This design was run with a modified .lib file in place of the original IHP SG13G2 PDK's. Gate delays, capacitances and power were changed (see the excerpt below), so these are not the results of the original IHP SG13G2. The PDK's .lef, .gds and wire RC files are unchanged.

--- config.mk ---
export PLATFORM = ihp-sg13g2
export DESIGN_NAME = wdf_alloc
export DESIGN_NICKNAME = d
export VERILOG_FILES = /design/src/rtl/wdf_alloc.sv
export SDC_FILE = /design/constraint.sdc
export NUM_CORES = 1
export LEC_CHECK = 0
export BUFFER_PORTS_ARGS = -buffer_cell sg13g2_buf_2
export CELL_PAD_IN_SITES_DETAIL_PLACEMENT = 2
export CELL_PAD_IN_SITES_GLOBAL_PLACEMENT = 2
export CORE_AREA = 20 20 184 187
export CTS_BUF_LIST = sg13g2_buf_2
export CTS_CLUSTER_DIAMETER = 60
export DETAILED_ROUTE_END_ITERATION = 8
export DIE_AREA = 0 0 204 207
export GPL_TIMING_DRIVEN = 0
export LIB_FILES = /design/modified/sg13g2_stdcell_typ_1p20V_25C.lib
export PLACE_DENSITY_LB_ADDON = 0.1
export SYNTH_ARGS = -nofsm -noshare
export SYNTH_HDL_FRONTEND = slang
export SYNTH_SLANG_ARGS = --single-unit
--- constraint.sdc ---
create_clock -name clk -period 1.5 [get_ports clk]
set_clock_uncertainty 0.15 [all_clocks]
set_input_delay 0.3 -clock clk [delete_from_list [all_inputs] [get_ports clk]]
set_output_delay 0.3 -clock clk [all_outputs]
set_load 0.005 [all_outputs]
--- src/rtl/wdf_alloc.sv ---
// Write-buffer slot allocator: grants the lowest free slot to each write command, feeds the write data FIFO and SRQ,
// and recycles slots on SRQ release. Optional statistics counters are enabled by defining WDF_ALLOC_STATS_EN.
module wdf_alloc #(
  parameter int PTR_W  = 3,
  parameter int ADDR_W = 32,
  parameter int DATA_W = 64
) (
  input  logic              clk,
  input  logic              rstn,
  input  logic              tlx_wr_valid,
  output logic              tlx_wr_ready,
  input  logic [ADDR_W-1:0] tlx_wr_addr,
  input  logic [DATA_W-1:0] tlx_wr_data,
  output logic              tlxr_wdf_wr,
  output logic              tlxr_wdf_wr_p,
  output logic [PTR_W-1:0]  tlxr_wdf_ptr,
  output logic [DATA_W-1:0] tlxr_wdf_data,
  output logic              srq_cmd_valid,
  input  logic              srq_cmd_ready,
  output logic [ADDR_W-1:0] srq_cmd_addr,
  output logic [PTR_W-1:0]  srq_cmd_ptr,
  input  logic              srq_wdf_rd,
  input  logic [PTR_W-1:0]  srq_wdf_ptr,
  input  logic              srq_wdf_p,
  output logic [PTR_W:0]    free_cnt,
  output logic [1:0]        fir
`ifdef WDF_ALLOC_STATS_EN
  ,
  output logic [15:0]       stat_wr_cnt,
  output logic [15:0]       stat_stall_cnt
`endif
);

  localparam int NSLOT = 1 << PTR_W;

  typedef enum logic [1:0] {IDLE, GAP, CMD} state_e;

  state_e              state_q, state_d;
  logic [NSLOT-1:0]    free_q, free_d;
  logic                wr_q;
  logic [PTR_W-1:0]    wr_ptr_q;
  logic [DATA_W-1:0]   wr_data_q;
  logic                cmd_vld_q;
  logic [ADDR_W-1:0]   cmd_addr_q;
  logic [PTR_W-1:0]    cmd_ptr_q;
  logic [1:0]          fir_q;
  logic [PTR_W:0]      cnt;
  logic [PTR_W-1:0]    slot;
  logic                accept;
  logic                rel_par_err;
  logic                rel_dup;
  logic                rel_ok;

  always_comb begin
    cnt = '0;
    for (int i = 0; i < NSLOT; i++) begin
      cnt = cnt + {{PTR_W{1'b0}}, free_q[i]};
    end
  end

  // Descending scan so the lowest free index wins.
  always_comb begin
    slot = '0;
    for (int i = NSLOT - 1; i >= 0; i--) begin
      if (free_q[i]) slot = PTR_W'(i);
    end
  end

  assign tlx_wr_ready = (state_q == IDLE) && (cnt != '0) && !cmd_vld_q;
  assign accept       = tlx_wr_valid && tlx_wr_ready;

  assign rel_par_err = srq_wdf_rd && (^{srq_wdf_rd, srq_wdf_p, srq_wdf_ptr});
  assign rel_dup     = srq_wdf_rd && !rel_par_err && free_q[srq_wdf_ptr];
  assign rel_ok      = srq_wdf_rd && !rel_par_err && !free_q[srq_wdf_ptr];

  // A released slot is still busy in free_q, so it can never collide with this cycle's grant.
  always_comb begin
    free_d = free_q;
    if (accept) free_d[slot] = 1'b0;
    if (rel_ok) free_d[srq_wdf_ptr] = 1'b1;
  end

  always_comb begin
    state_d = state_q;
    case (state_q)
      IDLE:    if (accept) state_d = GAP;
      GAP:     state_d = (cmd_vld_q && !srq_cmd_ready) ? CMD : IDLE;
      CMD:     if (srq_cmd_ready) state_d = IDLE;
      default: state_d = IDLE;
    endcase
  end

  always_ff @(posedge clk or negedge rstn) begin
    if (!rstn) begin
      state_q    <= IDLE;
      free_q     <= '1;
      wr_q       <= 1'b0;
      wr_ptr_q   <= '0;
      wr_data_q  <= '0;
      cmd_vld_q  <= 1'b0;
      cmd_addr_q <= '0;
      cmd_ptr_q  <= '0;
      fir_q      <= '0;
    end else begin
      state_q <= state_d;
      free_q  <= free_d;
      wr_q    <= accept;
      // Pointer returns to zero between strobes so the idle bus carries even parity with p=0.
      wr_ptr_q <= accept ? slot : '0;
      if (accept) begin
        wr_data_q  <= tlx_wr_data;
        cmd_addr_q <= tlx_wr_addr;
        cmd_ptr_q  <= slot;
      end
      if (accept) cmd_vld_q <= 1'b1;
      else if (srq_cmd_ready) cmd_vld_q <= 1'b0;
      fir_q <= fir_q | {rel_dup, rel_par_err};
    end
  end

  assign tlxr_wdf_wr   = wr_q;
  assign tlxr_wdf_wr_p = ^{wr_q, wr_ptr_q};
  assign tlxr_wdf_ptr  = wr_ptr_q;
  assign tlxr_wdf_data = wr_data_q;
  assign srq_cmd_valid = cmd_vld_q;
  assign srq_cmd_addr  = cmd_addr_q;
  assign srq_cmd_ptr   = cmd_ptr_q;
  assign free_cnt      = cnt;
  assign fir           = fir_q;

`ifdef WDF_ALLOC_STATS_EN
  logic [15:0] stat_wr_q;
  logic [15:0] stat_stall_q;

  always_ff @(posedge clk or negedge rstn) begin
    if (!rstn) begin
      stat_wr_q    <= '0;
      stat_stall_q <= '0;
    end else begin
      if (accept && (stat_wr_q != 16'hFFFF)) stat_wr_q <= stat_wr_q + 16'd1;
      if (tlx_wr_valid && !tlx_wr_ready && (cnt == '0) && (stat_stall_q != 16'hFFFF))
        stat_stall_q <= stat_stall_q + 16'd1;
    end
  end

  assign stat_wr_cnt    = stat_wr_q;
  assign stat_stall_cnt = stat_stall_q;
`endif

endmodule

--- ihp-sg13g2_excerpts/config.mk ---
# Excerpt of ihp-sg13g2/config.mk
# The design's config.mk overrides what is set with ?=.
export DONT_USE_CELLS += \
sg13g2_lgcp_1 \
sg13g2_sighold \
sg13g2_slgcp_1 \
sg13g2_dfrbp_2
export IO_PLACER_V ?= Metal2
export IO_PLACER_H ?= Metal3
export CORE_MARGIN ?= 17.5
export PLACE_DENSITY ?= 0.65
export MIN_ROUTING_LAYER    ?= Metal2
export MAX_ROUTING_LAYER    ?= Metal5
--- ihp-sg13g2_excerpts/tech.lef ---
# Excerpt of ihp-sg13g2/lef/sg13g2_tech.lef
LAYER Metal1
  TYPE ROUTING ;
  DIRECTION HORIZONTAL ;
  PITCH 0.42 ;
  WIDTH 0.16 ;
END Metal1
LAYER Metal2
  TYPE ROUTING ;
  DIRECTION VERTICAL ;
  PITCH 0.48 ;
  WIDTH 0.20 ;
END Metal2
LAYER Metal3
  TYPE ROUTING ;
  DIRECTION HORIZONTAL ;
  PITCH 0.42 ;
  WIDTH 0.20 ;
END Metal3
LAYER Metal4
  TYPE ROUTING ;
  DIRECTION VERTICAL ;
  PITCH 0.48 ;
  WIDTH 0.20 ;
END Metal4
LAYER Metal5
  TYPE ROUTING ;
  DIRECTION HORIZONTAL ;
  PITCH 0.42 ;
  WIDTH 0.20 ;
END Metal5
# Excerpt of ihp-sg13g2/lef/sg13g2_stdcell.lef
SITE CoreSite
  CLASS CORE ;
  SIZE 0.48 BY 3.78 ;
END CoreSite
--- ihp-sg13g2_excerpts/setRC.tcl ---
# Excerpt of ihp-sg13g2/setRC.tcl
# kohm/um and pF/um, for estimates until the routed wires are extracted.
set_layer_rc -layer Metal2 -resistance 2.53519E-03 -capacitance 1.69121E-04
set_layer_rc -layer Metal3 -resistance 1.54329E-03 -capacitance 1.82832E-04
set_layer_rc -layer Metal4 -resistance 6.31424E-04 -capacitance 1.66454E-04
set_layer_rc -layer Metal5 -resistance 6.84051E-04 -capacitance 8.57431E-05
set_wire_rc -signal -resistance 2.07259E-03 -capacitance 1.73072E-04
set_wire_rc -clock -resistance 2.48603E-03 -capacitance 1.44812E-04
--- ihp-sg13g2_excerpts/modified/cells.lib ---
/* Modified .lib (not the original IHP SG13G2 values) */
/* Excerpt of the modified library that the flow read. Cells: for some kinds of gate, the type with
   the most total area after synthesis (run 1). Some cells of the worst setup path after layout (run
   1) are included. Some of that path's arcs have their delay table, with only the index points near
   the path's slews and loads. Where several tables fit an arc's edges, the slowest sets its delay;
   tables that set no delay on this path are left out. The other tables are samples, cut to their
   first index points. Other cells, attributes and tables are omitted. */
/* /design/modified/sg13g2_stdcell_typ_1p20V_25C.lib (modified) */
library (sg13g2_stdcell_typ_1p20V_25C) {
  delay_model : table_lookup;
  capacitive_load_unit (1,pf);
  leakage_power_unit : "1pW";
  time_unit : "1ns";
  voltage_unit : "1V";
  nom_voltage : 1.2;
  power_lut_template (POWER_7x7ds1) {
    variable_1 : input_transition_time;
    variable_2 : total_output_net_capacitance;
  }
  lu_table_template (TIMING_DELAY_7x7ds1) {
    variable_1 : input_net_transition;
    variable_2 : total_output_net_capacitance;
  }
  power_lut_template (passive_POWER_7x1ds1) {
    variable_1 : input_transition_time;
  }
  cell (sg13g2_a21oi_1) {
    area : 9.072;
    cell_leakage_power : 216.362;
    pin (Y) {
      direction : "output";
      function : "!((A1*A2)+B1)";
      timing () {
        related_pin : "A1";
        timing_sense : negative_unate;
        timing_type : combinational;
        cell_rise (TIMING_DELAY_7x7ds1) {
          index_1 ("0.0186, 0.0966, 0.174");
          index_2 ("0.001, 0.0234, 0.039");
          values ( \
            "0.03659, 0.139388, 0.209614", \
            "0.0566653, 0.164706, 0.235263", \
            "0.0676545, 0.185993, 0.257447" \
          );
        }
      }
    }
    pin (A1) {
      direction : "input";
      capacitance : 0.00232072;
      rise_capacitance : 0.00229916;
      fall_capacitance : 0.00234228;
    }
    pin (A2) {
      direction : "input";
      capacitance : 0.00234811;
      rise_capacitance : 0.00238378;
      fall_capacitance : 0.00231243;
    }
    pin (B1) {
      direction : "input";
      capacitance : 0.00221628;
      rise_capacitance : 0.00227058;
      fall_capacitance : 0.002162;
    }
  }
  cell (sg13g2_and2_1) {
    area : 9.072;
    cell_leakage_power : 195.406;
    pin (X) {
      direction : "output";
      function : "(A*B)";
      timing () {
        related_pin : "A";
        timing_sense : positive_unate;
        timing_type : combinational;
        cell_rise (TIMING_DELAY_7x7ds1) {
          index_1 ("0.0186, 0.0966, 0.174");
          index_2 ("0.001, 0.0234, 0.039");
          values ( \
            "0.0424304, 0.0864525, 0.114422", \
            "0.0630318, 0.107677, 0.135598", \
            "0.076551, 0.121725, 0.149791" \
          );
        }
      }
    }
    pin (A) {
      direction : "input";
      capacitance : 0.00256799;
      rise_capacitance : 0.00256981;
      fall_capacitance : 0.00256615;
    }
    pin (B) {
      direction : "input";
      capacitance : 0.00256148;
      rise_capacitance : 0.00261539;
      fall_capacitance : 0.00250757;
    }
  }
  cell (sg13g2_buf_1) {
    area : 7.2576;
    pin (X) {
      direction : "output";
      function : "A";
      timing () {
        related_pin : "A";
        timing_sense : positive_unate;
        timing_type : combinational;
        cell_fall (TIMING_DELAY_7x7ds1) {
          index_1 ("0.0186, 0.0966");
          index_2 ("0.001, 0.0234");
          values ( \
            "0.0474285, 0.0971019", \
            "0.0769332, 0.127922" \
          );
        }
      }
    }
    pin (A) {
      direction : "input";
      capacitance : 0.00215022;
      rise_capacitance : 0.00217809;
      fall_capacitance : 0.00212235;
    }
  }
  cell (sg13g2_buf_16) {
    area : 45.36;
    cell_leakage_power : 1967.25;
    pin (X) {
      direction : "output";
      function : "A";
      timing () {
        related_pin : "A";
        timing_sense : positive_unate;
        timing_type : combinational;
        cell_fall (TIMING_DELAY_7x7ds1) {
          index_1 ("0.0186, 0.0966, 0.174");
          index_2 ("0.001, 0.3744");
          values ( \
            "0.0568106, 0.116604", \
            "0.0901413, 0.151099", \
            "0.112271, 0.175067" \
          );
        }
      }
      internal_power () {
        related_pin : "A";
        rise_power (POWER_7x7ds1) {
          index_1 ("0.0186, 0.0966, 0.174");
          index_2 ("0.001, 0.3744, 0.624");
          values ( \
            "0.136973, 0.152428, 0.153458", \
            "0.134819, 0.145546, 0.149106", \
            "0.137013, 0.143195, 0.144261" \
          );
        }
      }
    }
    pin (A) {
      direction : "input";
      capacitance : 0.0161974;
      rise_capacitance : 0.016469;
      fall_capacitance : 0.0159258;
    }
  }
  cell (sg13g2_dfrbpq_1) {
    area : 48.9888;
    cell_leakage_power : 663.671;
    pin (Q) {
      direction : "output";
      function : "IQ";
    }
    pin (CLK) {
      direction : "input";
      capacitance : 0.00210496;
      rise_capacitance : 0.00225671;
      fall_capacitance : 0.00192791;
      internal_power () {
        rise_power (passive_POWER_7x1ds1) {
          index_1 ("0.0186, 0.0966, 0.174");
          values ( \
            "0.0199947, 0.0192955, 0.0193433" \
          );
        }
      }
    }
    pin (D) {
      direction : "input";
      capacitance : 0.00107891;
      rise_capacitance : 0.00107124;
      fall_capacitance : 0.00108659;
    }
    pin (RESET_B) {
      direction : "input";
      capacitance : 0.00386586;
      rise_capacitance : 0.00387341;
      fall_capacitance : 0.00385957;
    }
    ff (IQ,IQN) {
      clear : "RESET_B'";
      clocked_on : "CLK";
      next_state : "D";
    }
  }
  cell (sg13g2_dfrbpq_2) {
    area : 50.8032;
    pin (Q) {
      direction : "output";
      function : "IQ";
      timing () {
        related_pin : "CLK";
        timing_sense : non_unate;
        timing_type : rising_edge;
        cell_fall (TIMING_DELAY_7x7ds1) {
          index_1 ("0.0186, 0.0966");
          index_2 ("0.001, 0.0468, 0.078");
          values ( \
            "0.131769, 0.181044, 0.20874", \
            "0.161455, 0.210672, 0.238399" \
          );
        }
      }
    }
    pin (CLK) {
      direction : "input";
      capacitance : 0.00211209;
      rise_capacitance : 0.00226409;
      fall_capacitance : 0.00193474;
    }
    pin (D) {
      direction : "input";
      capacitance : 0.00108169;
      rise_capacitance : 0.00107413;
      fall_capacitance : 0.00108926;
    }
    pin (RESET_B) {
      direction : "input";
      capacitance : 0.00389935;
      rise_capacitance : 0.00390722;
      fall_capacitance : 0.00389279;
    }
    ff (IQ,IQN) {
      clear : "RESET_B'";
      clocked_on : "CLK";
      next_state : "D";
    }
  }
  cell (sg13g2_inv_1) {
    area : 5.4432;
    cell_leakage_power : 88.8345;
    pin (Y) {
      direction : "output";
      function : "!(A)";
      timing () {
        related_pin : "A";
        timing_sense : negative_unate;
        timing_type : combinational;
        cell_rise (TIMING_DELAY_7x7ds1) {
          index_1 ("0.0186, 0.0966");
          index_2 ("0.001, 0.0234");
          values ( \
            "0.0158348, 0.0653706", \
            "0.0306717, 0.0980818" \
          );
        }
      }
    }
    pin (A) {
      direction : "input";
      capacitance : 0.00252336;
      rise_capacitance : 0.0025689;
      fall_capacitance : 0.00247782;
    }
  }
  cell (sg13g2_mux2_1) {
    area : 18.144;
    cell_leakage_power : 352.265;
    pin (X) {
      direction : "output";
      function : "(!S*A0)+(S*A1)";
      timing () {
        related_pin : "A0";
        timing_sense : positive_unate;
        timing_type : combinational;
        cell_rise (TIMING_DELAY_7x7ds1) {
          index_1 ("0.0186, 0.0966, 0.174");
          index_2 ("0.001, 0.0234, 0.039");
          values ( \
            "0.0692086, 0.131073, 0.169959", \
            "0.100319, 0.162475, 0.201445", \
            "0.121489, 0.184428, 0.223523" \
          );
        }
      }
      internal_power () {
        related_pin : "S";
        rise_power (POWER_7x7ds1) {
          index_1 ("0.0186, 0.0966");
          index_2 ("0.001, 0.0234");
          values ( \
            "0.0130705, 0.0136186", \
            "0.012939, 0.0134593" \
          );
        }
      }
    }
    pin (A0) {
      direction : "input";
      capacitance : 0.00264152;
      rise_capacitance : 0.00268186;
      fall_capacitance : 0.00260118;
    }
    pin (A1) {
      direction : "input";
      capacitance : 0.00274038;
      rise_capacitance : 0.00278056;
      fall_capacitance : 0.0027002;
    }
    pin (S) {
      direction : "input";
      capacitance : 0.00479779;
      rise_capacitance : 0.00484176;
      fall_capacitance : 0.00475383;
    }
  }
  cell (sg13g2_nand2_1) {
    area : 7.2576;
    cell_leakage_power : 108.057;
    pin (Y) {
      direction : "output";
      function : "!(A*B)";
    }
    pin (A) {
      direction : "input";
      capacitance : 0.00268391;
      rise_capacitance : 0.00272271;
      fall_capacitance : 0.00264512;
    }
    pin (B) {
      direction : "input";
      capacitance : 0.00276965;
      rise_capacitance : 0.00287931;
      fall_capacitance : 0.00265999;
    }
  }
  cell (sg13g2_nand3_1) {
    area : 9.072;
    pin (Y) {
      direction : "output";
      function : "!(A*B*C)";
      timing () {
        related_pin : "C";
        timing_sense : negative_unate;
        timing_type : combinational;
        cell_rise (TIMING_DELAY_7x7ds1) {
          index_1 ("0.0186, 0.0966");
          index_2 ("0.001, 0.0234, 0.039");
          values ( \
            "0.0260509, 0.0795921, 0.115736", \
            "0.0512555, 0.115861, 0.152757" \
          );
        }
      }
    }
    pin (A) {
      direction : "input";
      capacitance : 0.00267819;
      rise_capacitance : 0.00271164;
      fall_capacitance : 0.00264473;
    }
    pin (B) {
      direction : "input";
      capacitance : 0.00279883;
      rise_capacitance : 0.00289687;
      fall_capacitance : 0.00270079;
    }
    pin (C) {
      direction : "input";
      capacitance : 0.00277063;
      rise_capacitance : 0.00288323;
      fall_capacitance : 0.00265802;
    }
  }
  cell (sg13g2_nand4_1) {
    area : 10.8864;
    pin (Y) {
      direction : "output";
      function : "!(A*B*C*D)";
      timing () {
        related_pin : "D";
        timing_sense : negative_unate;
        timing_type : combinational;
        cell_fall (TIMING_DELAY_7x7ds1) {
          index_1 ("0.0186, 0.0966, 0.174");
          index_2 ("0.001, 0.0234");
          values ( \
            "0.0688537, 0.216539", \
            "0.090299, 0.240688", \
            "0.104995, 0.260152" \
          );
        }
      }
    }
    pin (A) {
      direction : "input";
      capacitance : 0.00267006;
      rise_capacitance : 0.0026993;
      fall_capacitance : 0.00264081;
    }
    pin (B) {
      direction : "input";
      capacitance : 0.00279962;
      rise_capacitance : 0.00288949;
      fall_capacitance : 0.00270973;
    }
    pin (C) {
      direction : "input";
      capacitance : 0.00281704;
      rise_capacitance : 0.00291873;
      fall_capacitance : 0.00271534;
    }
    pin (D) {
      direction : "input";
      capacitance : 0.00278939;
      rise_capacitance : 0.00290278;
      fall_capacitance : 0.002676;
    }
  }
  cell (sg13g2_nor3_1) {
    area : 9.072;
    cell_leakage_power : 148.331;
    pin (Y) {
      direction : "output";
      function : "!(A+B+C)";
      timing () {
        related_pin : "A";
        timing_sense : negative_unate;
        timing_type : combinational;
        cell_rise (TIMING_DELAY_7x7ds1) {
          index_1 ("0.0186, 0.0966");
          index_2 ("0.001, 0.0234");
          values ( \
            "0.0583426, 0.209458", \
            "0.0777784, 0.230268" \
          );
        }
      }
    }
    pin (A) {
      direction : "input";
      capacitance : 0.00252922;
      rise_capacitance : 0.00249491;
      fall_capacitance : 0.00256353;
    }
    pin (B) {
      direction : "input";
      capacitance : 0.0025387;
      rise_capacitance : 0.00253063;
      fall_capacitance : 0.00254678;
    }
    pin (C) {
      direction : "input";
      capacitance : 0.00243496;
      rise_capacitance : 0.00249999;
      fall_capacitance : 0.00236993;
    }
  }
  cell (sg13g2_o21ai_1) {
    area : 9.072;
    cell_leakage_power : 187.427;
    pin (Y) {
      direction : "output";
      function : "!((A1+A2)*B1)";
      timing () {
        related_pin : "A1";
        timing_sense : negative_unate;
        timing_type : combinational;
        cell_rise (TIMING_DELAY_7x7ds1) {
          index_1 ("0.0186, 0.0966");
          index_2 ("0.001, 0.0234");
          values ( \
            "0.0641678, 0.214682", \
            "0.0915344, 0.245791" \
          );
        }
      }
    }
    pin (A1) {
      direction : "input";
      capacitance : 0.0030344;
      rise_capacitance : 0.00311776;
      fall_capacitance : 0.00295103;
    }
    pin (A2) {
      direction : "input";
      capacitance : 0.00300654;
      rise_capacitance : 0.00317479;
      fall_capacitance : 0.00283829;
    }
    pin (B1) {
      direction : "input";
      capacitance : 0.00288867;
      rise_capacitance : 0.00296966;
      fall_capacitance : 0.00280768;
    }
  }
  cell (sg13g2_or2_1) {
    area : 9.072;
    cell_leakage_power : 209.109;
    pin (X) {
      direction : "output";
      function : "(A+B)";
      timing () {
        related_pin : "A";
        timing_sense : positive_unate;
        timing_type : combinational;
        cell_rise (TIMING_DELAY_7x7ds1) {
          index_1 ("0.0186, 0.0966");
          index_2 ("0.001, 0.0234, 0.039");
          values ( \
            "0.0620034, 0.134575, 0.182351", \
            "0.102883, 0.176031, 0.223865" \
          );
        }
      }
    }
    pin (A) {
      direction : "input";
      capacitance : 0.00207375;
      rise_capacitance : 0.00206581;
      fall_capacitance : 0.00208168;
    }
    pin (B) {
      direction : "input";
      capacitance : 0.00192958;
      rise_capacitance : 0.00197313;
      fall_capacitance : 0.00188603;
    }
  }
  cell (sg13g2_xnor2_1) {
    area : 14.5152;
    cell_leakage_power : 210.348;
    pin (Y) {
      direction : "output";
      function : "!(A^B)";
      timing () {
        related_pin : "B";
        timing_sense : positive_unate;
        timing_type : combinational;
        when : "A";
        cell_fall (TIMING_DELAY_7x7ds1) {
          index_1 ("0.0186, 0.0966, 0.174, 0.3294");
          index_2 ("0.001, 0.0234");
          values ( \
            "0.0503579, 0.114233", \
            "0.0727706, 0.138335", \
            "0.0873236, 0.153698", \
            "0.108188, 0.17641" \
          );
        }
      }
    }
    pin (A) {
      direction : "input";
      capacitance : 0.00399147;
      rise_capacitance : 0.00401504;
      fall_capacitance : 0.00396791;
    }
    pin (B) {
      direction : "input";
      capacitance : 0.0036127;
      rise_capacitance : 0.00362782;
      fall_capacitance : 0.00359758;
    }
  }
}
(results with the modified .lib)
### Yosys cells after proc, flatten, opt, wreduce, memory -nomap -nowiden

Index checks and enable logic that the tools add are counted.

* $mul: 0
* eq/ne operators: 4
* divide/modulo/power cells: 0
* bitwise operators: 4
* $lt $le $gt $ge: 4
* shift operators: 0
* reduce and logical (&&, ||, !) cells: 20
* multiplexer cells: 23
* add/subtract/negate cells: 7

Operators with widths (number)
* $mux 3: 9
* $add 4x1->4: 4
* $mux 8: 2
* $logic_and 1x1->1: 10
* $and 8x8->8: 1
* $lt 3x4->1 const B: 2
* $not 8->8: 1
* $or 8x8->8: 1
* $demux 1 s3: 2
* $ge 3x1->1 const B: 2
* $mux 2: 3
* $pmux 2 s3: 1
* $mux 1: 5
* $reduce_xor 5->1: 1
* $add 3x1->4: 1
* $logic_not 1->1: 4
* $ne 2x2->1 const B: 2
* $reduce_bool 4->1: 1
* $reduce_xor 4->1: 1
* $add 2x1->3: 1
* $bmux 1 s3: 1
* $add 1x1->2: 1
* $eq 2x1->1 const B: 1
* $eq 2x2->1 const B: 1
* other kinds (4): 4

* latch bits: 0
* memory bits (read-only): 0
* memories kept: 0
* memory bits (writable): 0
* input port bits: 105
* bits in registers: 116
* logic and storage cells: 71
* output and inout port bits: 112

### Longest topological paths before layout

Gate-level depths: netlist (run 1).

* word-level depth: 17
* mapped depth: 11
* gate-level depth less buffers: 7

### Worst setup path before layout (run 1)

Ideal clock, no wire load.

* path kind: register to register
* start point: reg free_q[1]
* end point: reg cmd_ptr_q[0], in the netlist srq_cmd_ptr[0]
* data required time: 1257 ps
* library setup time: 93 ps
* period minus slack after synthesis: 1304 ps
* buffers on the path: 4
* arrival time: 1061 ps
* slack: 196 ps
* cell stages (with the launch flop): 12
* cells stage by stage: dfrbpq_1 > buf_8 > xnor2_1 > xnor2_1 > xnor2_1 > and4_2 > or2_1 > buf_4 > inv_4 > buf_16 > buf_16 > mux2_1

* longest elaborated chain between the ends: 11
* elaborated cells on any way between the ends: 13
* classes of those cells: add/sub (7); mux (2); reduce/logical (4)

RTL lines
* start, declared: RTL line 39 `logic [NSLOT-1:0] free_q, free_d;`
* start signal, assigned: RTL line 106 `free_q <= free_d;`
* $add 1x1->2: RTL line 57 `cnt = cnt + {{PTR_W{1'b0}}, free_q[i]};`
* $add 2x1->3: RTL line 57
* $add 3x1->4: RTL line 57
* $add 4x1->4 (4 in a row): RTL line 57
* $reduce_bool 4->1: RTL line 69 `assign tlx_wr_ready = (state_q == IDLE) && (cnt != '0) && !cmd_vld_q;`
* $logic_and 1x1->1 (2 in a row): RTL line 69
* $logic_and 1x1->1: RTL line 70 `assign accept = tlx_wr_valid && tlx_wr_ready;`
* end signal, assigned: RTL line 113 `cmd_ptr_q <= slot;`
* end, declared: RTL line 45 `logic [PTR_W-1:0] cmd_ptr_q;`

Parallel ways exist; a longest one is shown, timed or not.
A chain may end at the register's enable or synchronous reset.

### Worst setup path in the final report (run 1)

* start point: reg free_q[1]
* end point: out free_cnt[1]

* longest elaborated chain between the ends: 7

RTL lines
* $add 1x1->2: RTL line 57
* $add 2x1->3: RTL line 57
* $add 3x1->4: RTL line 57
* $add 4x1->4 (4 in a row): RTL line 57
* end, declared: RTL line 25 `output logic [PTR_W:0] free_cnt,`

Every way passes these cells.

### Cells and area after synthesis (run 1), for the excerpt's cell types

Cells by type
* dfrbpq_1: number 116, area of all instances 5682.7 um^2
* mux2_1: number 98, area of all instances 1778.1 um^2
* buf_16: number 11, area of all instances 499.0 um^2
* xnor2_1: number 11, area of all instances 159.7 um^2
* o21ai_1: number 17, area of all instances 154.2 um^2
* nand2_1: number 17, area of all instances 123.4 um^2
* a21oi_1: number 9, area of all instances 81.6 um^2
* inv_1: number 15, area of all instances 81.6 um^2
* nor3_1: number 6, area of all instances 54.4 um^2
* and2_1: number 5, area of all instances 45.4 um^2
* nand3_1: number 5, area of all instances 45.4 um^2
* or2_1: number 4, area of all instances 36.3 um^2
* nand4_1: number 2, area of all instances 21.8 um^2
* buf_1: number 2, area of all instances 14.5 um^2
* types not in the excerpt (19): number 39, area of all instances 478.8 um^2
* total: number 357, area of all instances 9256.9 um^2

### Slew, load and delay along the final worst setup path (run 1)

With extracted wires. A load is pins plus wire; the timer also models wire resistance, so a delay can differ from the table's value at that load.

* path kind: register to output
* clock arrival at the launching flip-flop: 0.3603 ns

Arcs
* dfrbpq_2: timing arc CLK->Q, edges rise->fall, wire delay to the input 0.0000 ns, input slew 0.0381 ns, output load 0.0226 pF, cell delay 0.1622 ns
* buf_16: timing arc A->X, edges fall->fall, wire delay to the input 0.0004 ns, input slew 0.0373 ns, output load 0.0236 pF, cell delay 0.0684 ns
* xnor2_1: timing arc B->Y, edges fall->fall, wire delay to the input 0.0006 ns, input slew 0.0189 ns, output load 0.0046 pF, cell delay 0.0608 ns
* xnor2_1: timing arc B->Y, edges fall->fall, wire delay to the input 0.0000 ns, input slew 0.0367 ns, output load 0.0100 pF, cell delay 0.0814 ns
* xnor2_1: timing arc B->Y, edges fall->fall, wire delay to the input 0.0001 ns, input slew 0.0531 ns, output load 0.0095 pF, cell delay 0.0848 ns
* buf_1: timing arc A->X, edges fall->fall, wire delay to the input 0.0001 ns, input slew 0.0537 ns, output load 0.0049 pF, cell delay 0.0693 ns
* buf_2: timing arc A->X, edges fall->fall, wire delay to the input 0.0000 ns, input slew 0.0232 ns, output load 0.0172 pF, cell delay 0.0764 ns
* nand3_1: timing arc C->Y, edges fall->rise, wire delay to the input 0.0001 ns, input slew 0.0344 ns, output load 0.0045 pF, cell delay 0.0398 ns
* nand4_1: timing arc D->Y, edges rise->fall, wire delay to the input 0.0000 ns, input slew 0.0392 ns, output load 0.0088 pF, cell delay 0.1262 ns
* xnor2_1: timing arc B->Y, edges fall->fall, wire delay to the input 0.0001 ns, input slew 0.1098 ns, output load 0.0034 pF, cell delay 0.0823 ns
* buf_2: timing arc A->X, edges fall->fall, wire delay to the input 0.0000 ns, input slew 0.0296 ns, output load 0.0076 pF, cell delay 0.0675 ns

* arrival time: 1.2810 ns
* data required time: 1.0500 ns
* slack: -0.2310 ns

(results with the modified .lib)
==> flow_summary.yaml, run 1 <==
drt:
  drcViolationCount: 0
  ant_nets: 0
  initialDrtViolationCount: 135
  firstDrtPassIters: 4
  via_per_inst: 5.53
  wl_per_cell_um: 37.1
  wl_um: 29300
  vias: 4363
  wl_metal2_um: 17200
  wl_metal4_um: 113
  wl_metal3_um: 12000
critical_path:
  cp_slowest_cell: "dfrbpq_2"
  end_kind: "output port"
  crit_cells: 10
  start_kind: "register"
  timing.critical_path.mode_cell: "xnor2_1"
  path_cells: "buf_16, xnor2_1, xnor2_1, xnor2_1, buf_1, buf_2, nand3_1, nand4_1, xnor2_1, buf_2"
  reg2reg_depth: 15
  critPathBufInv: 4
  critPathMaxFanout: 4
  max_stage_delay_ns: 0.16
  r2r_setup_slack_ns: -0.06
  cp_top_family: "XOR/XNOR gates"
  rr_startpoint: "free_q[1]"
  required_ns: 1.05
  critPathKind: "reg2out"
  worst_ep_arrival_time_ns: 1.28
  rr_endpoint: "tlxr_wdf_data[60]"
final_layout:
  area_growth_pct: 55.1
  drive_above_1_share: 0.407
  stdcell_area_um2: 14400
  postLayoutCoreUtil: 0.540
  multi_input_area_um2: 2930
  regArea_um2: 5690
  fillers: 1499
  num-nets-final: 884
  final_common_cell: "buf_2"
  antenna_cells: 0
  mostFrequentLayoutCells: "282 x buf_2, 113 x dfrbpq_1, 101 x dlygate4sd3_1"
clocking:
  cts_buffers: 49
  clk_latency_ns: 0.37
  cts_tree: "done"
  h-tree-depth: 5
  clkSinkCount: 116
  clk_pin_slew_ns: 0.04
  cts_root_buffer: "buf_2"
  clk_path_buf_depth: 3
global_routing:
  grt_first_pass_wirelength_um: 42700
  antenna_found_initial: 0
  grt_max_degree: 17
  grt_pass1_vias: 5111
  grtUsageTotal: 0.0925
  overflow: 0
timing:
  maxSlewViolCount: 0
  drv_fanout: 1
  hold_viol_final: 0
  period_share: 1.15
  layout_setup_ws_ns: -0.231
  fmax_ghz: 0.578
  grt_setup_unrepaired: "true"
  hold_ws_ns: 0.0694
  tightest_slew_ns: 0.203
  period_needed_ns: 1.73
  slew_headroom: 0.919
  setup_violations: 32
floorplanning:
  design.die.area_um2: 42200
  num_rows: 43
  fp.dieH_um: 207
  start_util: 0.348
  die_x_um: 204
  core_um2: 26600
  pin_count: 217
  nWellTaps: 0
placed_design:
  port_buffers: 216
  place_congestion: 0.599
  hpwl_um: 19800
  place_area_um2: 11500
  place_ws_ns: -0.886
power:
  leakagePower_nw: 1070
  cellPowerDensity_nw_per_um2: 1530
  peakVddDrop_uv: 21500
logic_synthesis:
  synthCells: 357
  syn_area_um2: 9260
  post_synth_num_cell_types: 33
  ys_warn_count: 1
  syn_avg_cell_area_um2: 25.9
  synth_seq_area_share: 0.614
  synth_nets: 462
  ys_ff_latch: 116
min_path:
  hold_depth: 1
  hp-class: "reg2reg"
  holdPathEnd: "fir[0]"
  hp-start: "fir[0]"
outcome:
  violations: "max-fanout violations, negative setup slack"
  outcome: "finished with violations"
flow_run:
  cap_violations: 0
-- how the worst max path moves through the flow --
stage	from	to	slack, ns
6_report	free_q[1]	free_cnt[1]	-0.23
5_1_grt	free_q[1]	free_cnt[1]	-0.38
4_1_cts	free_q[1]	free_cnt[1]	-0.23
3_5_place_dp	free_q[1]	srq_cmd_addr[4]	-0.89
3_3_place_gp	rstn	free_q[6]	-0.18
2_1_floorplan	free_q[1]	srq_cmd_ptr[0]	0.20
-- cell families after synthesis --
logic type                count (synthesis)  share of synthesized area
AOI/OAI and AO/OA                        35                     0.0370
DFF                                     116                      0.614
xor gates and xnor gates                 14                     0.0220
and+or+nand+nor                          59                     0.0584
muxes                                    99                      0.196
buffers and inverters                    34                     0.0725
-- power by group --
part           switching [mW]  internal [mW]
clock                   0.794           1.48
sequential              0.576           11.2
combinational            2.03           5.92
total                    3.40           18.6
-- sequential cells by signal, indices dropped and copies added, names as in the netlist --
name / flops
fir: 2
tlxr_wdf_ptr: 3
tlxr_wdf_wr: 1
free_q: 8
srq_cmd_valid: 1
srq_cmd_addr: 32
srq_cmd_ptr: 3
state_q: 2
tlxr_wdf_data: 64
-- final cells by class --
cell class                 instances  share of cell area
sequential                       116               0.396
timing repair buffer             375               0.320
multi-input combinational        207               0.204
clock buffer                      61              0.0385
buffer                            14              0.0349
inverter                          16             0.00695
-- metrics by stage --
stage / setup TNS [ns] / std cells / power [mW]
6_report: -1.50 / 789 / 22.0
5_1_grt: -6.85 / 789 / 22.7
4_1_cts: -2.60 / 785 / 21.7
3_5_place_dp: -70.08 / 610 / 18.2
3_3_place_gp: -18.50 / 573 / 17.9
2_1_floorplan: 0 / 357 / 15.2
-- worst reg2reg max path: cells and delay by family (launching register included) --
| kind | cells | stage delay [ns] |
|---|---|---|
| buffers and inverters | 9 | 0.61 |
| multiplexers | 1 | 0.11 |
| flip-flops | 1 | 0.17 |
| AND/OR/NAND/NOR | 2 | 0.21 |
| XOR/XNOR | 3 | 0.23 |
-- cells in the mapped netlist, drive strengths merged --
cell type | instances | area [um2]
xnor2 | 11 | 160
nor3 | 6 | 54.4
nor4 | 1 | 10.9
nand2b | 6 | 54.4
mux2 | 98 | 1780
or2 | 4 | 36.3
nand4 | 2 | 21.8
o21ai | 17 | 154
inv | 16 | 92.5
nand3b | 1 | 12.7
or3 | 2 | 25.4
xor2 | 3 | 43.5
and2 | 5 | 45.4
a21oi | 9 | 81.6
nor2b | 2 | 18.1
a22oi | 5 | 54.2
mux4 | 1 | 38.1
buf | 18 | 579
a21o | 3 | 38.1
a221oi | 1 | 14.5
and3 | 2 | 25.4
nand2 | 17 | 123
and4 | 2 | 30.8
nor2 | 3 | 21.8
or4 | 1 | 14.5
dfrbpq | 116 | 5680
nand3 | 5 | 45.4
-- layer usage --
layer / vias up / track usage / share of wire
Metal3: 20 / 0.134 / 0.41
Metal4: 0 / 0 / 0.0039
Metal1: 2195 / - / -
Metal5: - / 0 / 0
Metal2: 2148 / 0.250 / 0.59
-- repair_timing --
action | CTS | global route
endpoints found under the setup margin | 105 | 100
hold buffers | 100 | 1
gates resized for setup | 67 | 5
setup buffers | 18 | 3
pin swaps | 14 | 7
endpoints found under the hold margin | 104 | 4
Power figures use the tool's default switching activity.
==> run 2: changes to the inputs <==
--- a/config.mk
+++ b/config.mk
@@ -15,7 +15,8 @@
 export DIE_AREA = 0 0 204 207
 export GPL_TIMING_DRIVEN = 0
 export LIB_FILES = /design/modified/sg13g2_stdcell_typ_1p20V_25C.lib
-export PLACE_DENSITY_LB_ADDON = 0.1
+export PLACE_DENSITY = 0.9
+export REMOVE_ABC_BUFFERS = 1
 export SYNTH_ARGS = -nofsm -noshare
 export SYNTH_HDL_FRONTEND = slang
 export SYNTH_SLANG_ARGS = --single-unit
(results with the modified .lib)
==> run 2 against run 1 <==
Net effect:
- the flow still finishes with violations (max-fanout violations, negative setup slack)
- total power increased by 0.85%
- die area unchanged
- routed wire length is 20% higher
- worst hold slack gained 0.0055 ns
- fmax decreased by 1.6%
- register-to-register slack worse by 0.14 ns
- flip-flop and latch count did not move
- final cell count increased by 1.6%
==> flow_summary.yaml, run 2 (synthesis gave the netlist of run 1 again) <==
outcome:
  outcome: "finished with violations"
  violations: "max-fanout violations, negative setup slack"
final_layout:
  postLayoutCoreUtil: 0.538
  final_common_cell: "buf_2"
  area_growth_pct: 54.6
  mostFrequentLayoutCells: "283 x buf_2, 115 x dfrbpq_1, 102 x dlygate4sd3_1"
  regArea_um2: 5680
  antenna_cells: 0
  largest_reg_flops: 64
  finalNonFillerCells: 802
  drive_above_1_share: 0.403
  multi_input_area_um2: 2920
  num-nets-final: 897
  fillers: 1542
global_routing:
  grtUsageTotal: 0.101
  antenna_found_initial: 0
  overflow: 0
  grt_pass1_vias: 4870
  grt_first_pass_wirelength_um: 45600
  grt_max_degree: 17
min_path:
  hp-start: "fir[0]"
  hold_depth: 1
  holdPathEnd: "fir[0]"
  hp-class: "reg2reg"
floorplanning:
  die_x_um: 204
  nWellTaps: 0
  pin_count: 217
  core_um2: 26600
  start_util: 0.348
  fp.dieH_um: 207
  design.die.area_um2: 42200
  num_rows: 43
timing:
  fmax_ghz: 0.568
  slew_headroom: 0.908
  period_share: 1.17
  hold_ws_ns: 0.0749
  setup_violations: 108
  drv_fanout: 1
  maxSlewViolCount: 0
  period_needed_ns: 1.76
  hold_viol_final: 0
  layout_setup_ws_ns: -0.259
  grt_setup_unrepaired: "true"
  tightest_slew_ns: 0.232
clocking:
  clk_latency_ns: 0.38
  h-tree-depth: 5
  cts_buffers: 49
  cts_tree: "done"
  cts_root_buffer: "buf_2"
  clk_pin_slew_ns: 0.05
  clk_path_buf_depth: 3
  clkSinkCount: 116
critical_path:
  path_cells: "buf_8, buf_4, buf_8, or3_1, a21oi_1, nor2_1, or2_1, o21ai_1, a21oi_1, buf_2"
  critPathKind: "reg2out"
  max_stage_delay_ns: 0.16
  critPathMaxFanout: 3
  reg2reg_depth: 16
  start_kind: "register"
  r2r_setup_slack_ns: -0.20
  required_ns: 1.05
  worst_ep_arrival_time_ns: 1.31
  rr_endpoint: "tlxr_wdf_data[16]"
  cp_slowest_cell: "dfrbpq_2"
  rr_startpoint: "free_q[1]"
  end_kind: "output port"
placed_design:
  place_inst: 603
  place_congestion: 0.588
  port_buffers: 216
  hpwl_um: 20400
drt:
  wl_metal4_um: 1250
  firstDrtPassIters: 7
  initialDrtViolationCount: 299
  wl_metal3_um: 12700
  via_per_inst: 6.01
  wl_metal2_um: 21100
  ant_nets: 0
  wl_per_cell_um: 43.7
  wl_um: 35000
  drcViolationCount: 0
  vias: 4819
power:
  clock_power_share: 0.108
  sequentialPowerShare: 0.535
  fin_total_pwr_mw: 22.2
  cellPowerDensity_nw_per_um2: 1550
  switchingPower_mw: 3.86
  combPwrFrac: 0.357
  peakVddDrop_uv: 16000
  p_int_mw: 18.3
  switching_share: 0.174
  leakagePower_nw: 1060
flow_run:
  cap_violations: 0
-- run 2: cell type report --
type	count	area share
Clock buffer	61	0.0387
Inverter	16	0.00697
Multi-Input combinational cell	207	0.204
Sequential cell	116	0.397
Timing Repair Buffer	402	0.353
-- run 2: how the worst max path moves through the flow --
stage | start | end | slack [ns]
finish | free_q[1] | free_cnt[2] | -0.26
global route | free_q[1] | free_cnt[1] | -0.38
CTS | free_q[1] | free_cnt[1] | -0.23
detailed placement | free_q[1] | srq_cmd_addr[8] | -0.78
global placement | free_q[1] | srq_cmd_addr[19] | -0.28
floorplan | free_q[1] | srq_cmd_ptr[0] | 0.06
-- run 2: layer usage --
metal,track usage,share of wire,up-vias
Metal5,0,0.00049,-
Metal4,0.00350,0.036,2
Metal3,0.129,0.36,114
Metal2,0.291,0.60,2480
Metal1,-,-,2223
-- run 2: worst max-delay path: cells and delay by family, from the launching register on --
family | cells | cell delay, ns
AO/OA/AOI/OAI | 3 | 0.16
buffers and inverters | 4 | 0.27
flip-flops | 1 | 0.16
AND/OR/NAND/NOR | 3 | 0.36
-- run 2: per-stage QoR --
step	worst slack, ns	TNS, ns	cell area [um2]
finish	-0.259	-13.55	14300
global route	-0.383	-21.03	14300
CTS	-0.227	-0.803	13500
detailed placement	-0.781	-51.88	11000
global placement	-0.283	-37.53	10600
floorplan	0.0631	0	8680
-- run 2: power groups by stage --
| stage | Combinational [mW] | Sequential (mW) | Clock, mW |
|---|---|---|---|
| after CTS | 6.50 | 11.7 | 2.28 |
| after detailed placement | 5.49 | 11.8 | 0 |
| after global routing | 8.32 | 12.0 | 2.54 |
| after floorplan | 2.55 | 11.7 | 0 |
| after global placement | 5.16 | 11.8 | 0 |
| final | 7.92 | 11.9 | 2.39 |
-- run 2: what timing repair did --
action                                 4_1_cts  5_1_grt
setup endpoints to repair                  105       88
pin swaps                                    8        7
resized for setup                           51       53
setup buffers                               12       25
endpoints found under the hold margin      102        3
hold buffers                                99        3
==> run 3: changes to the inputs <==
--- a/config.mk
+++ b/config.mk
@@ -8,11 +8,11 @@
 export BUFFER_PORTS_ARGS = -buffer_cell sg13g2_buf_2
 export CELL_PAD_IN_SITES_DETAIL_PLACEMENT = 2
 export CELL_PAD_IN_SITES_GLOBAL_PLACEMENT = 2
-export CORE_AREA = 20 20 184 187
+export CORE_AREA = 18 18 182 185
 export CTS_BUF_LIST = sg13g2_buf_2
 export CTS_CLUSTER_DIAMETER = 60
 export DETAILED_ROUTE_END_ITERATION = 8
-export DIE_AREA = 0 0 204 207
+export DIE_AREA = 0 0 200 203
 export GPL_TIMING_DRIVEN = 0
 export LIB_FILES = /design/modified/sg13g2_stdcell_typ_1p20V_25C.lib
 export PLACE_DENSITY = 0.9
(results with the modified .lib)
==> run 3 against run 2 <==
Net effect:
- the run still ends with max-fanout violations, negative setup slack unresolved
- highest routed layer is now Metal4
- sequential power is essentially flat
- final cell count shrank 1.4%
- worst hold slack lost 0.0038 ns
- die area shrank 3.9%
- critical endpoint unchanged
- worst setup slack gained 0.0041 ns
==> flow_summary.yaml, run 3 (synthesis gave the netlist of run 1 again) <==
floorplanning:
  nWellTaps: 0
  num_rows: 43
  design.die.area_um2: 40600
  pin_count: 217
  die_x_um: 200
  fp.dieH_um: 203
  start_util: 0.348
  core_um2: 26600
global_routing:
  antenna_found_initial: 0
  grt_first_pass_wirelength_um: 45100
  overflow: 0
  grtUsageTotal: 0.102
  grt_pass1_vias: 5118
  grt_max_degree: 17
critical_path:
  critPathMaxFanout: 6
  start_kind: "register"
  critPathKind: "reg2out"
  worst_ep_arrival_time_ns: 1.31
  end_kind: "output port"
  r2r_setup_slack_ns: -0.03
  reg2reg_depth: 13
  required_ns: 1.05
clocking:
  h-tree-depth: 5
  clk_path_buf_depth: 3
  cts_root_buffer: "buf_2"
  cts_buffers: 49
  clk_latency_ns: 0.39
  clk_pin_slew_ns: 0.04
  clkSinkCount: 116
  cts_tree: "done"
drt:
  via_per_inst: 5.82
  wl_per_cell_um: 40.0
  vias: 4600
  wl_um: 31600
  drcViolationCount: 0
  initialDrtViolationCount: 263
  ant_nets: 0
  firstDrtPassIters: 4
timing:
  fmax_ghz: 0.570
  drv_fanout: 1
  layout_setup_ws_ns: -0.255
  maxSlewViolCount: 0
  tightest_slew_ns: 0.241
  slew_headroom: 0.904
  period_needed_ns: 1.76
  fin_setup_tns_ns: -1.11
  setup_violations: 13
  period_share: 1.17
  grt_setup_unrepaired: "true"
  hold_viol_final: 0
outcome:
  outcome: "finished with violations"
  violations: "max-fanout violations, negative setup slack"
power:
  peakVddDrop_uv: 15800
  cellPowerDensity_nw_per_um2: 1540
  fin_total_pwr_mw: 21.3
  leakagePower_nw: 1080
final_layout:
  fillers: 1566
  antenna_cells: 0
  postLayoutCoreUtil: 0.519
  finalNonFillerCells: 791
  final_common_cell: "buf_2"
  mostFrequentLayoutCells: "284 x buf_2, 113 x dfrbpq_1, 102 x dlygate4sd3_1"
  drive_above_1_share: 0.399
  area_growth_pct: 49.3
  stdcell_area_um2: 13800
  num-nets-final: 886
  largest_reg_flops: 64
min_path:
  hold_depth: 1
  hp-class: "reg2reg"
flow_run:
  cap_violations: 0
placed_design:
  place_congestion: 0.530
  hpwl_um: 20200
  place_area_um2: 11000
  port_buffers: 216
  place_inst: 603
==> run 3: repair_timing <==
action / 4_1_cts / 5_1_grt
pin swaps: 12 / 4
setup buffers: 19 / 7
hold buffers: 101 / 1
hold endpoints to repair: 106 / 2
resized for setup: 67 / 9
setup endpoints to repair: 105 / 97
==> run 3: worst max-delay path, cell delays in order (launching register included) <==
cell      delay (ns)
dfrbpq_1        0.19
xnor2_1         0.10
xnor2_1         0.09
buf_1           0.08
mux2_1          0.15
or2_1           0.13
o21ai_1         0.04
a21oi_1         0.04
buf_2           0.08
==> run 3: per-layer routing <==
| metal | vias to the layer above | wire [um] | global-route usage |
|---|---|---|---|
| Metal3 | 90 | 12000 | 0.138 |
| Metal4 | 0 | 1010 | 0.00458 |
| Metal5 | - | 0 | 0 |
| Metal1 | 2202 | - | - |
| Metal2 | 2308 | 18700 | 0.281 |
==> run 3: through the flow <==
stage / hold slack, ns / worst slack (ns)
after detailed placement: 0.0656 / -0.730
final: 0.0711 / -0.255
after CTS: 0.000392 / -0.232
after floorplan: 0.0590 / 0.0631
after global placement: 0.0588 / -0.254
after global routing: 0.0591 / -0.398
==> run 3: worst paths after layout <==
kind                            from                end
max                        free_q[3]        free_cnt[2]
min                           fir[0]             fir[0]
max reg2reg                free_q[6]  tlxr_wdf_data[45]
min reg2reg                   fir[0]             fir[0]
max in group asynchronous       rstn  tlxr_wdf_data[60]
min in group asynchronous       rstn  tlxr_wdf_data[51]
==> run 3: where the power goes <==
group / internal, mW / switching, mW
Clock: 1.48 / 0.888
Sequential: 11.2 / 0.627
Combinational: 5.05 / 2.04
Total: 17.7 / 3.56
==> run 3: cell type report <==
class,count,area (um2),share of cell area
Sequential cell,116,5690,0.412
Timing Repair Buffer,391,4560,0.330
Multi-Input combinational cell,207,2920,0.212
Clock buffer,61,553,0.0401
Inverter,16,94.3,0.00683
